===== src/rtl/vc_queue_pkg.sv =====
// Shared queue-mode constants and a small sizing helper.
//
// VC_QUEUE_NORMAL : plain registered queue
// VC_QUEUE_PIPE   : a full partition accepts when the same partition is dequeued this cycle
// VC_QUEUE_BYPASS : an empty partition forwards the offered message straight to the consumer
// PIPE and BYPASS are independent bits and may be OR-ed together.
package vc_queue_pkg;

    localparam logic [3:0] VC_QUEUE_NORMAL = 4'b0000;
    localparam logic [3:0] VC_QUEUE_PIPE   = 4'b0001;
    localparam logic [3:0] VC_QUEUE_BYPASS = 4'b0010;

    // Width of an index into n items; never narrower than one bit so a
    // single-item selector still has a real port.
    function automatic int idx_width(input int n);
        return (n > 1) ? $clog2(n) : 1;
    endfunction

endpackage


===== src/rtl/vc_partition_queue_ctrl.sv =====
// Bookkeeping for one partition of the shared queue storage.
//
// Ports:
//   clk, reset     : clock, asynchronous active-low reset
//   flush          : empty this partition at the next edge (wins over enq/deq)
//   enq, deq       : an entry is written / consumed at the next edge
//   enq_ptr        : slot the next enqueue writes
//   deq_ptr        : slot currently at the head
//   full, empty    : partition status
//   num_free       : free entries, 0..p_num_entries
module vc_partition_queue_ctrl #(
    parameter int  p_num_entries = 4,
    localparam int ptr_w         = $clog2(p_num_entries),
    localparam int cnt_w         = ptr_w + 1
) (
    input  logic             clk,
    input  logic             reset,
    input  logic             flush,
    input  logic             enq,
    input  logic             deq,
    output logic [ptr_w-1:0] enq_ptr,
    output logic [ptr_w-1:0] deq_ptr,
    output logic             full,
    output logic             empty,
    output logic [cnt_w-1:0] num_free
);

    logic [ptr_w-1:0] enq_ptr_q, enq_ptr_d;
    logic [ptr_w-1:0] deq_ptr_q, deq_ptr_d;
    logic             full_q, full_d;
    logic [cnt_w-1:0] occupancy;

    // Pointers wrap explicitly because the partition size need not be a
    // power of two.
    function automatic logic [ptr_w-1:0] next_ptr(input logic [ptr_w-1:0] ptr);
        return (ptr == ptr_w'(p_num_entries - 1)) ? '0 : ptr + ptr_w'(1);
    endfunction

    always_comb begin
        // NOTE: every always_comb output gets a default first, so no path
        // leaves it unassigned and no latch is inferred.
        enq_ptr_d = enq_ptr_q;
        deq_ptr_d = deq_ptr_q;
        full_d    = full_q;
        if (flush) begin
            enq_ptr_d = '0;
            deq_ptr_d = '0;
            full_d    = 1'b0;
        end else begin
            if (enq) enq_ptr_d = next_ptr(enq_ptr_q);
            if (deq) deq_ptr_d = next_ptr(deq_ptr_q);
            // Simultaneous enq+deq keeps occupancy, hence the full bit.
            if (enq && !deq)      full_d = (next_ptr(enq_ptr_q) == deq_ptr_q);
            else if (deq && !enq) full_d = 1'b0;
        end
    end

    always_ff @(posedge clk or negedge reset) begin
        // NOTE: state registers use non-blocking assignments so every flop
        // samples pre-edge values regardless of process ordering.
        if (!reset) begin
            enq_ptr_q <= '0;
            deq_ptr_q <= '0;
            full_q    <= 1'b0;
        end else begin
            enq_ptr_q <= enq_ptr_d;
            deq_ptr_q <= deq_ptr_d;
            full_q    <= full_d;
        end
    end

    // Equal pointers mean empty or full; the full bit disambiguates.
    always_comb begin
        if (enq_ptr_q >= deq_ptr_q) occupancy = cnt_w'(enq_ptr_q - deq_ptr_q);
        else                        occupancy = cnt_w'(p_num_entries) - cnt_w'(deq_ptr_q - enq_ptr_q);
        num_free = full_q ? '0 : cnt_w'(p_num_entries) - occupancy;
    end

    assign enq_ptr = enq_ptr_q;
    assign deq_ptr = deq_ptr_q;
    assign full    = full_q;
    assign empty   = !full_q && (enq_ptr_q == deq_ptr_q);

endmodule


===== src/rtl/vc_partitioned_queue.sv =====
// Queue statically partitioned between security domains. Each domain owns
// p_msgs_per_domain slots of one shared register file; every handshake and
// status output for a domain is derived only from that domain's partition
// and same-domain inputs, so one domain cannot observe another's traffic.
//
// Ports:
//   clk, reset                     : clock, asynchronous active-low reset
//   enq_domain/enq_val/enq_rdy/enq_msg : producer side, tagged with a domain
//   deq_domain/deq_val/deq_rdy/deq_msg : consumer side, reads one domain
//   flush                          : per-domain partition clear
//   num_free                       : per-domain free count, domain 0 in the LSBs
module vc_partitioned_queue
    import vc_queue_pkg::*;
#(
    parameter logic [3:0] p_type            = VC_QUEUE_NORMAL,
    parameter int         p_msg_nbits       = 32,
    parameter int         p_num_domains     = 2,
    parameter int         p_msgs_per_domain = 4,
    localparam int        dom_w             = idx_width(p_num_domains),
    localparam int        ptr_w             = $clog2(p_msgs_per_domain),
    localparam int        cnt_w             = ptr_w + 1,
    localparam int        depth             = p_num_domains * p_msgs_per_domain,
    localparam int        addr_w            = idx_width(depth)
) (
    input  logic                             clk,
    input  logic                             reset,
    input  logic [dom_w-1:0]                 enq_domain,
    input  logic                             enq_val,
    output logic                             enq_rdy,
    input  logic [p_msg_nbits-1:0]           enq_msg,
    input  logic [dom_w-1:0]                 deq_domain,
    output logic                             deq_val,
    input  logic                             deq_rdy,
    output logic [p_msg_nbits-1:0]           deq_msg,
    input  logic [p_num_domains-1:0]         flush,
    output logic [p_num_domains*cnt_w-1:0]   num_free
);

    localparam logic is_pipe   = |(p_type & VC_QUEUE_PIPE);
    localparam logic is_bypass = |(p_type & VC_QUEUE_BYPASS);

    logic [p_num_domains-1:0] enq_sel, deq_sel;
    logic [p_num_domains-1:0] full, empty;
    logic [p_num_domains-1:0] dom_enq_rdy, dom_deq_val, dom_bypass;
    logic [p_num_domains-1:0] do_enq, do_deq;
    logic [ptr_w-1:0]         enq_ptr [p_num_domains];
    logic [ptr_w-1:0]         deq_ptr [p_num_domains];
    logic [cnt_w-1:0]         dom_num_free [p_num_domains];

    logic [ptr_w-1:0]         enq_ptr_sel, deq_ptr_sel;
    logic                     deq_bypass_sel;
    logic [addr_w-1:0]        wr_addr, rd_addr;
    logic [p_msg_nbits-1:0]   mem_q [depth];

    for (genvar d = 0; d < p_num_domains; d++) begin : g_dom
        logic enq_fire, deq_fire, bypass_fire;

        // An out-of-range domain index matches no partition, so it sees
        // enq_rdy=0 and deq_val=0.
        assign enq_sel[d] = (enq_domain == dom_w'(d));
        assign deq_sel[d] = (deq_domain == dom_w'(d));

        assign dom_enq_rdy[d] = !flush[d] && (!full[d] || (is_pipe && deq_rdy && deq_sel[d]));
        assign dom_bypass[d]  = is_bypass && empty[d] && enq_val && enq_sel[d] && !flush[d];
        assign dom_deq_val[d] = (!flush[d] && !empty[d]) || dom_bypass[d];

        assign enq_fire    = enq_val && enq_sel[d] && dom_enq_rdy[d];
        assign deq_fire    = deq_rdy && deq_sel[d] && dom_deq_val[d];
        // A bypassed message passes straight through: no write, no pointer move.
        assign bypass_fire = dom_bypass[d] && deq_sel[d] && deq_rdy;
        assign do_enq[d]   = enq_fire && !bypass_fire;
        assign do_deq[d]   = deq_fire && !bypass_fire;

        vc_partition_queue_ctrl #(
            .p_num_entries (p_msgs_per_domain)
        ) u_ctrl (
            .clk      (clk),
            .reset    (reset),
            .flush    (flush[d]),
            .enq      (do_enq[d]),
            .deq      (do_deq[d]),
            .enq_ptr  (enq_ptr[d]),
            .deq_ptr  (deq_ptr[d]),
            .full     (full[d]),
            .empty    (empty[d]),
            .num_free (dom_num_free[d])
        );

        assign num_free[d*cnt_w +: cnt_w] = dom_num_free[d];
    end

    assign enq_rdy = |(dom_enq_rdy & enq_sel);
    assign deq_val = |(dom_deq_val & deq_sel);

    always_comb begin
        enq_ptr_sel    = '0;
        deq_ptr_sel    = '0;
        deq_bypass_sel = 1'b0;
        for (int d = 0; d < p_num_domains; d++) begin
            if (enq_sel[d]) enq_ptr_sel = enq_ptr[d];
            if (deq_sel[d]) begin
                deq_ptr_sel    = deq_ptr[d];
                deq_bypass_sel = dom_bypass[d];
            end
        end
    end

    // Slot address is domain*entries + pointer: identical to {domain, ptr}
    // when the partition size is a power of two, and packs densely otherwise.
    always_comb begin
        wr_addr = addr_w'(int'(enq_domain) * p_msgs_per_domain + int'(enq_ptr_sel));
        rd_addr = '0;
        if (|deq_sel) rd_addr = addr_w'(int'(deq_domain) * p_msgs_per_domain + int'(deq_ptr_sel));
    end

    // NOTE: the storage array has no reset; validity lives entirely in the
    // per-partition pointers, so resetting the data would only cost logic.
    always_ff @(posedge clk) begin
        if (|do_enq) mem_q[wr_addr] <= enq_msg;
    end

    assign deq_msg = deq_bypass_sel ? enq_msg : mem_q[rd_addr];

endmodule


===== config.mk =====
export PLATFORM = ihp-sg13g2
export DESIGN_NAME = vc_partitioned_queue
export DESIGN_NICKNAME = d
export VERILOG_FILES = /design/src/rtl/vc_queue_pkg.sv /design/src/rtl/vc_partition_queue_ctrl.sv /design/src/rtl/vc_partitioned_queue.sv
export SDC_FILE = /design/constraint.sdc
export NUM_CORES = 1
export LEC_CHECK = 0
export BUFFER_PORTS_ARGS = -buffer_cell sg13g2_buf_2
export CAP_MARGIN = 5
export CORE_ASPECT_RATIO = 1.75
export CORE_MARGIN = 20
export CORE_UTILIZATION = 35
export CTS_CLUSTER_SIZE = 7
export DETAILED_ROUTE_END_ITERATION = 8
export HOLD_SLACK_MARGIN = 0.06
export PLACE_DENSITY_LB_ADDON = 0.12
export SLEW_MARGIN = 20
export SYNTH_ARGS = -nofsm -noshare
export SYNTH_HDL_FRONTEND = slang
export SYNTH_HIERARCHICAL = 1
export SYNTH_SLANG_ARGS = --single-unit

===== constraint.sdc =====
create_clock -name clk -period 1.5 [get_ports clk]
set_clock_uncertainty 0.2 [all_clocks]
set_input_delay 0.15 -clock clk [delete_from_list [all_inputs] [get_ports clk]]
set_output_delay 0.15 -clock clk [all_outputs]
set_load 0.005 [all_outputs]

==> run_results.csv <==
group,metric,value,unit
power,power_frac_seq,56.0,%
detailed_routing,vias,7505,
clocking,clk_pin_slew,20,ps
global_route,grt_first_pass_wirelength,65.72,mm
hold_path,hold_path_class,"reg -> reg",
sta,finalHoldViolCount,0,
floorplanning,die_y,376.9,µm
detailed_routing,route.metal3.wl,18.66,mm
yosys,yosys-top-cells-area,"dfrbpq_1, mux2_1, mux4_1",
power,switching_share,16.17,%
power,p_per_area,664.6,nW/µm²
setup_path,arrival,1200,ps
clocking,htreeDepth,3,
yosys,avgSynthCellArea,25.64,µm²
detailed_routing,drt-initial-drc-count,190,
detailed_routing,viasPerCell,5.527,
setup_path,critPathLaunchType,"register",
finish,area_delta_synth_final,30.24,%
yosys,postSynthCellCount,885,
floorplanning,start_util,35.53,%
global_route,metal4_usage,0,%
global_route,metal3_usage,10.28,%
floorplanning,die_x,232.5,µm
global_route,grt.busiest_layer,"Metal2",
sta,final.setup.tns,-552.4,ps
floorplanning,ios,80,
outcome,status,"finished, violations left",
detailed_routing,wl,43.82,mm
global_route,grt_usage,6.694,%
floorplanning,design.core.area,63870,µm²
clocking,cts_tree,"done",
setup_path,crit_fanout,6,
detailed_routing,ant_nets,0,
sta,finalSetupViolations,23,
finish,drive_gt1_share,18.92,%
finish,multi_input_area,8495,µm²
detailed_routing,drc_errors,0,
outcome,violations,"setup timing",
power,comb_power_share,8.2,%
sta,tightest_slew,324.0,ps
global_route,grt_overflow_total,0,
setup_path,critPathKind,"reg -> out",
finish,n_antenna_cell,0,
detailed_routing,wl_metal2,24.95,mm
floorplanning,nWellTaps,0,
sta,grt_setup_unrepaired,"yes",
finish,n_fill_cell,3570,
sta,drv_fanout,0,
setup_path,crit_start,"g_dom[0].u_ctrl/deq_ptr[1]",
floorplanning,core.rowCount,88,
power,vdd_drop_max,10610,µV
hold_path,min_from,"mem_q[6][8]",
global_route,grt_pass1_vias,8592,
finish,nets,1398,
yosys,yosysTopAreaCellShare,57.42,%
floorplanning,dieArea,87620,µm²
power,p_int,16.46,mW
detailed_routing,wl_metal4,220,µm
power,leakage,2383,nW
flow_run,cap_violations,0,
placement,gp_congestion,0.5059,
clocking,cts.sinks,266,
global_route,grtUsagemetal2,17.22,%
global_route,grt_max_degree,9,
setup_path,timing.rr.start,"g_dom[1].u_ctrl/deq_ptr[0]",
clocking,numCtsBuffers,47,
hold_path,whs_path_depth,1,
yosys,synth_top_cell_by_area,"dfrbpq_1",
sta,worst_slack,-47.60,ps
power,total_power,19.64,mW
clocking,clock_latency,270,ps
yosys,synth-seq-cells,266,
yosys,yosysSeqAreaShare,57.42,%
global_route,antenna_found_initial,0,
yosys,ys_warn_count,5,
sta,fmax,646.2,MHz
placement,dp_hpwl,32.23,mm
finish,final_cell_mix,"mux2_1, dfrbpq_1, tiehi",
sta,drv_slew,0,
setup_path,reg2regPathDepth,11,
detailed_routing,post_drt_wl_per_cell,32.27,µm
clocking,cts_max_path_buffers,3,
finish,register_area,13040,µm²
finish,layout_commonest_cell,"mux2_1",
yosys,synth_cell_types,33,
sta,relSlewSlack,87.08,%
power,p_switching,3.177,mW
placement,portBuffers,79,
sta,fin_crit,1548,ps
yosys,syn-cell-area,22690,µm²
sta,finalCritPeriodShare,103.2,%
yosys,ys_dominant_reg_cell,"dfrbpq_1",
detailed_routing,drtPass1Iterations,4,
power,p_clk_share,35.7,%
setup_path,worstSetupEndpointType,"primary output",
clocking,clockRootBuffer,"buf_16",
setup_path,cp.required,1150,ps
[logic make-up after synthesis]
kind of cell           Yosys count  synth area share [%]
flip-flops                     266                 57.42
AND/OR/NAND/NOR                 52                 2.263
buffers and inverters          129                 5.261
other                            1               0.03198
AO/OA/AOI/OAI                   71                 3.153
XOR/XNOR                        13                0.8315
multiplexers                   353                 31.04
[flip-flops by register name (all words and copies together) (netlist names)]
register / flops
g_dom.u_ctrl/deq_ptr: 4
g_dom.u_ctrl/enq_ptr: 4
g_dom.u_ctrl/full: 2
mem_q: 256
[synth_stat cells (all sizes together) (3+ instances only)]
cell type	instances
nor4	3
mux2	321
a22oi	33
nand2	6
dfrbpq	266
inv	37
nor2b	4
xor2	4
buf	92
nand2b	7
o21ai	33
mux4	32
nand3	3
nand4	4
xnor2	9
nor2	15
a21oi	3
nor3	3
[critical path, stage by stage (launching register included)]
cell and delay, ps:
dfrbpq_2 200, buf_8 100, buf_16 80, buf_4 70, mux4_1 200, inv_1 40
o21ai_1 120, buf_2 110
[metrics by stage]
stage | instances | instance area [µm²] | utilization [%] | worst slack (ps) | hold slack, ps
floorplan | 1140 | 24550 | - | 75.80 | -0.1033
detailed placement | 1240 | 25880 | 40.53 | 11.76 | 109.2
global placement | 1240 | 25880 | 40.53 | -18.43 | 107.9
finish | 1358 | 29560 | 46.28 | -47.60 | 113.3
CTS | 1349 | 29420 | 46.06 | -98.96 | 116.9
global route | 1358 | 29560 | 46.28 | -172.7 | 121.9
[final cells by class]
class / instances / area share (%)
clock buffer: 49 / 7.520
inverter: 37 / 0.7366
multi-input combinational: 489 / 28.74
sequential: 266 / 44.12
tie: 256 / 6.286
timing repair buffer: 261 / 12.60
[metal layers]
layer	vias to the layer above	part of all wire, %
Metal4	0	0.50
Metal2	3351	57
Metal1	4115	-
Metal3	39	43
Metal5	-	0
[power groups by stage]
stage,Clock (mW),Sequential (mW),Combinational (mW)
4_1_cts,7.12,11.0,1.64
5_1_grt,7.39,11.1,1.80
3_3_place_gp,0,11.1,1.52
6_report,7.02,11.0,1.62
3_5_place_dp,0,11.1,1.53
2_1_floorplan,0,11.0,1.08
[final timing paths]
check / slack [ps] / to
worst max register to register: 30 / g_dom[1].u_ctrl/full
worst min-delay path: 110 / mem_q[6][8]
worst min register to register: 110 / mem_q[6][8]
max in group asynchronous: 550 / g_dom[0].u_ctrl/deq_ptr[1]
worst max-delay path: -50 / deq_msg[17]
min in group asynchronous: 290 / g_dom[1].u_ctrl/enq_ptr[0]
[timing repair]
action / CTS / global route
setup buffers: 22 / 15
gates resized for setup: 53 / 24
setup endpoints to repair: 33 / 114
endpoints found under the hold margin: 270 / 0
pin swaps: 25 / 27
hold buffers: 39 / 0
Note: power is estimated with default switching activity, not from simulation.
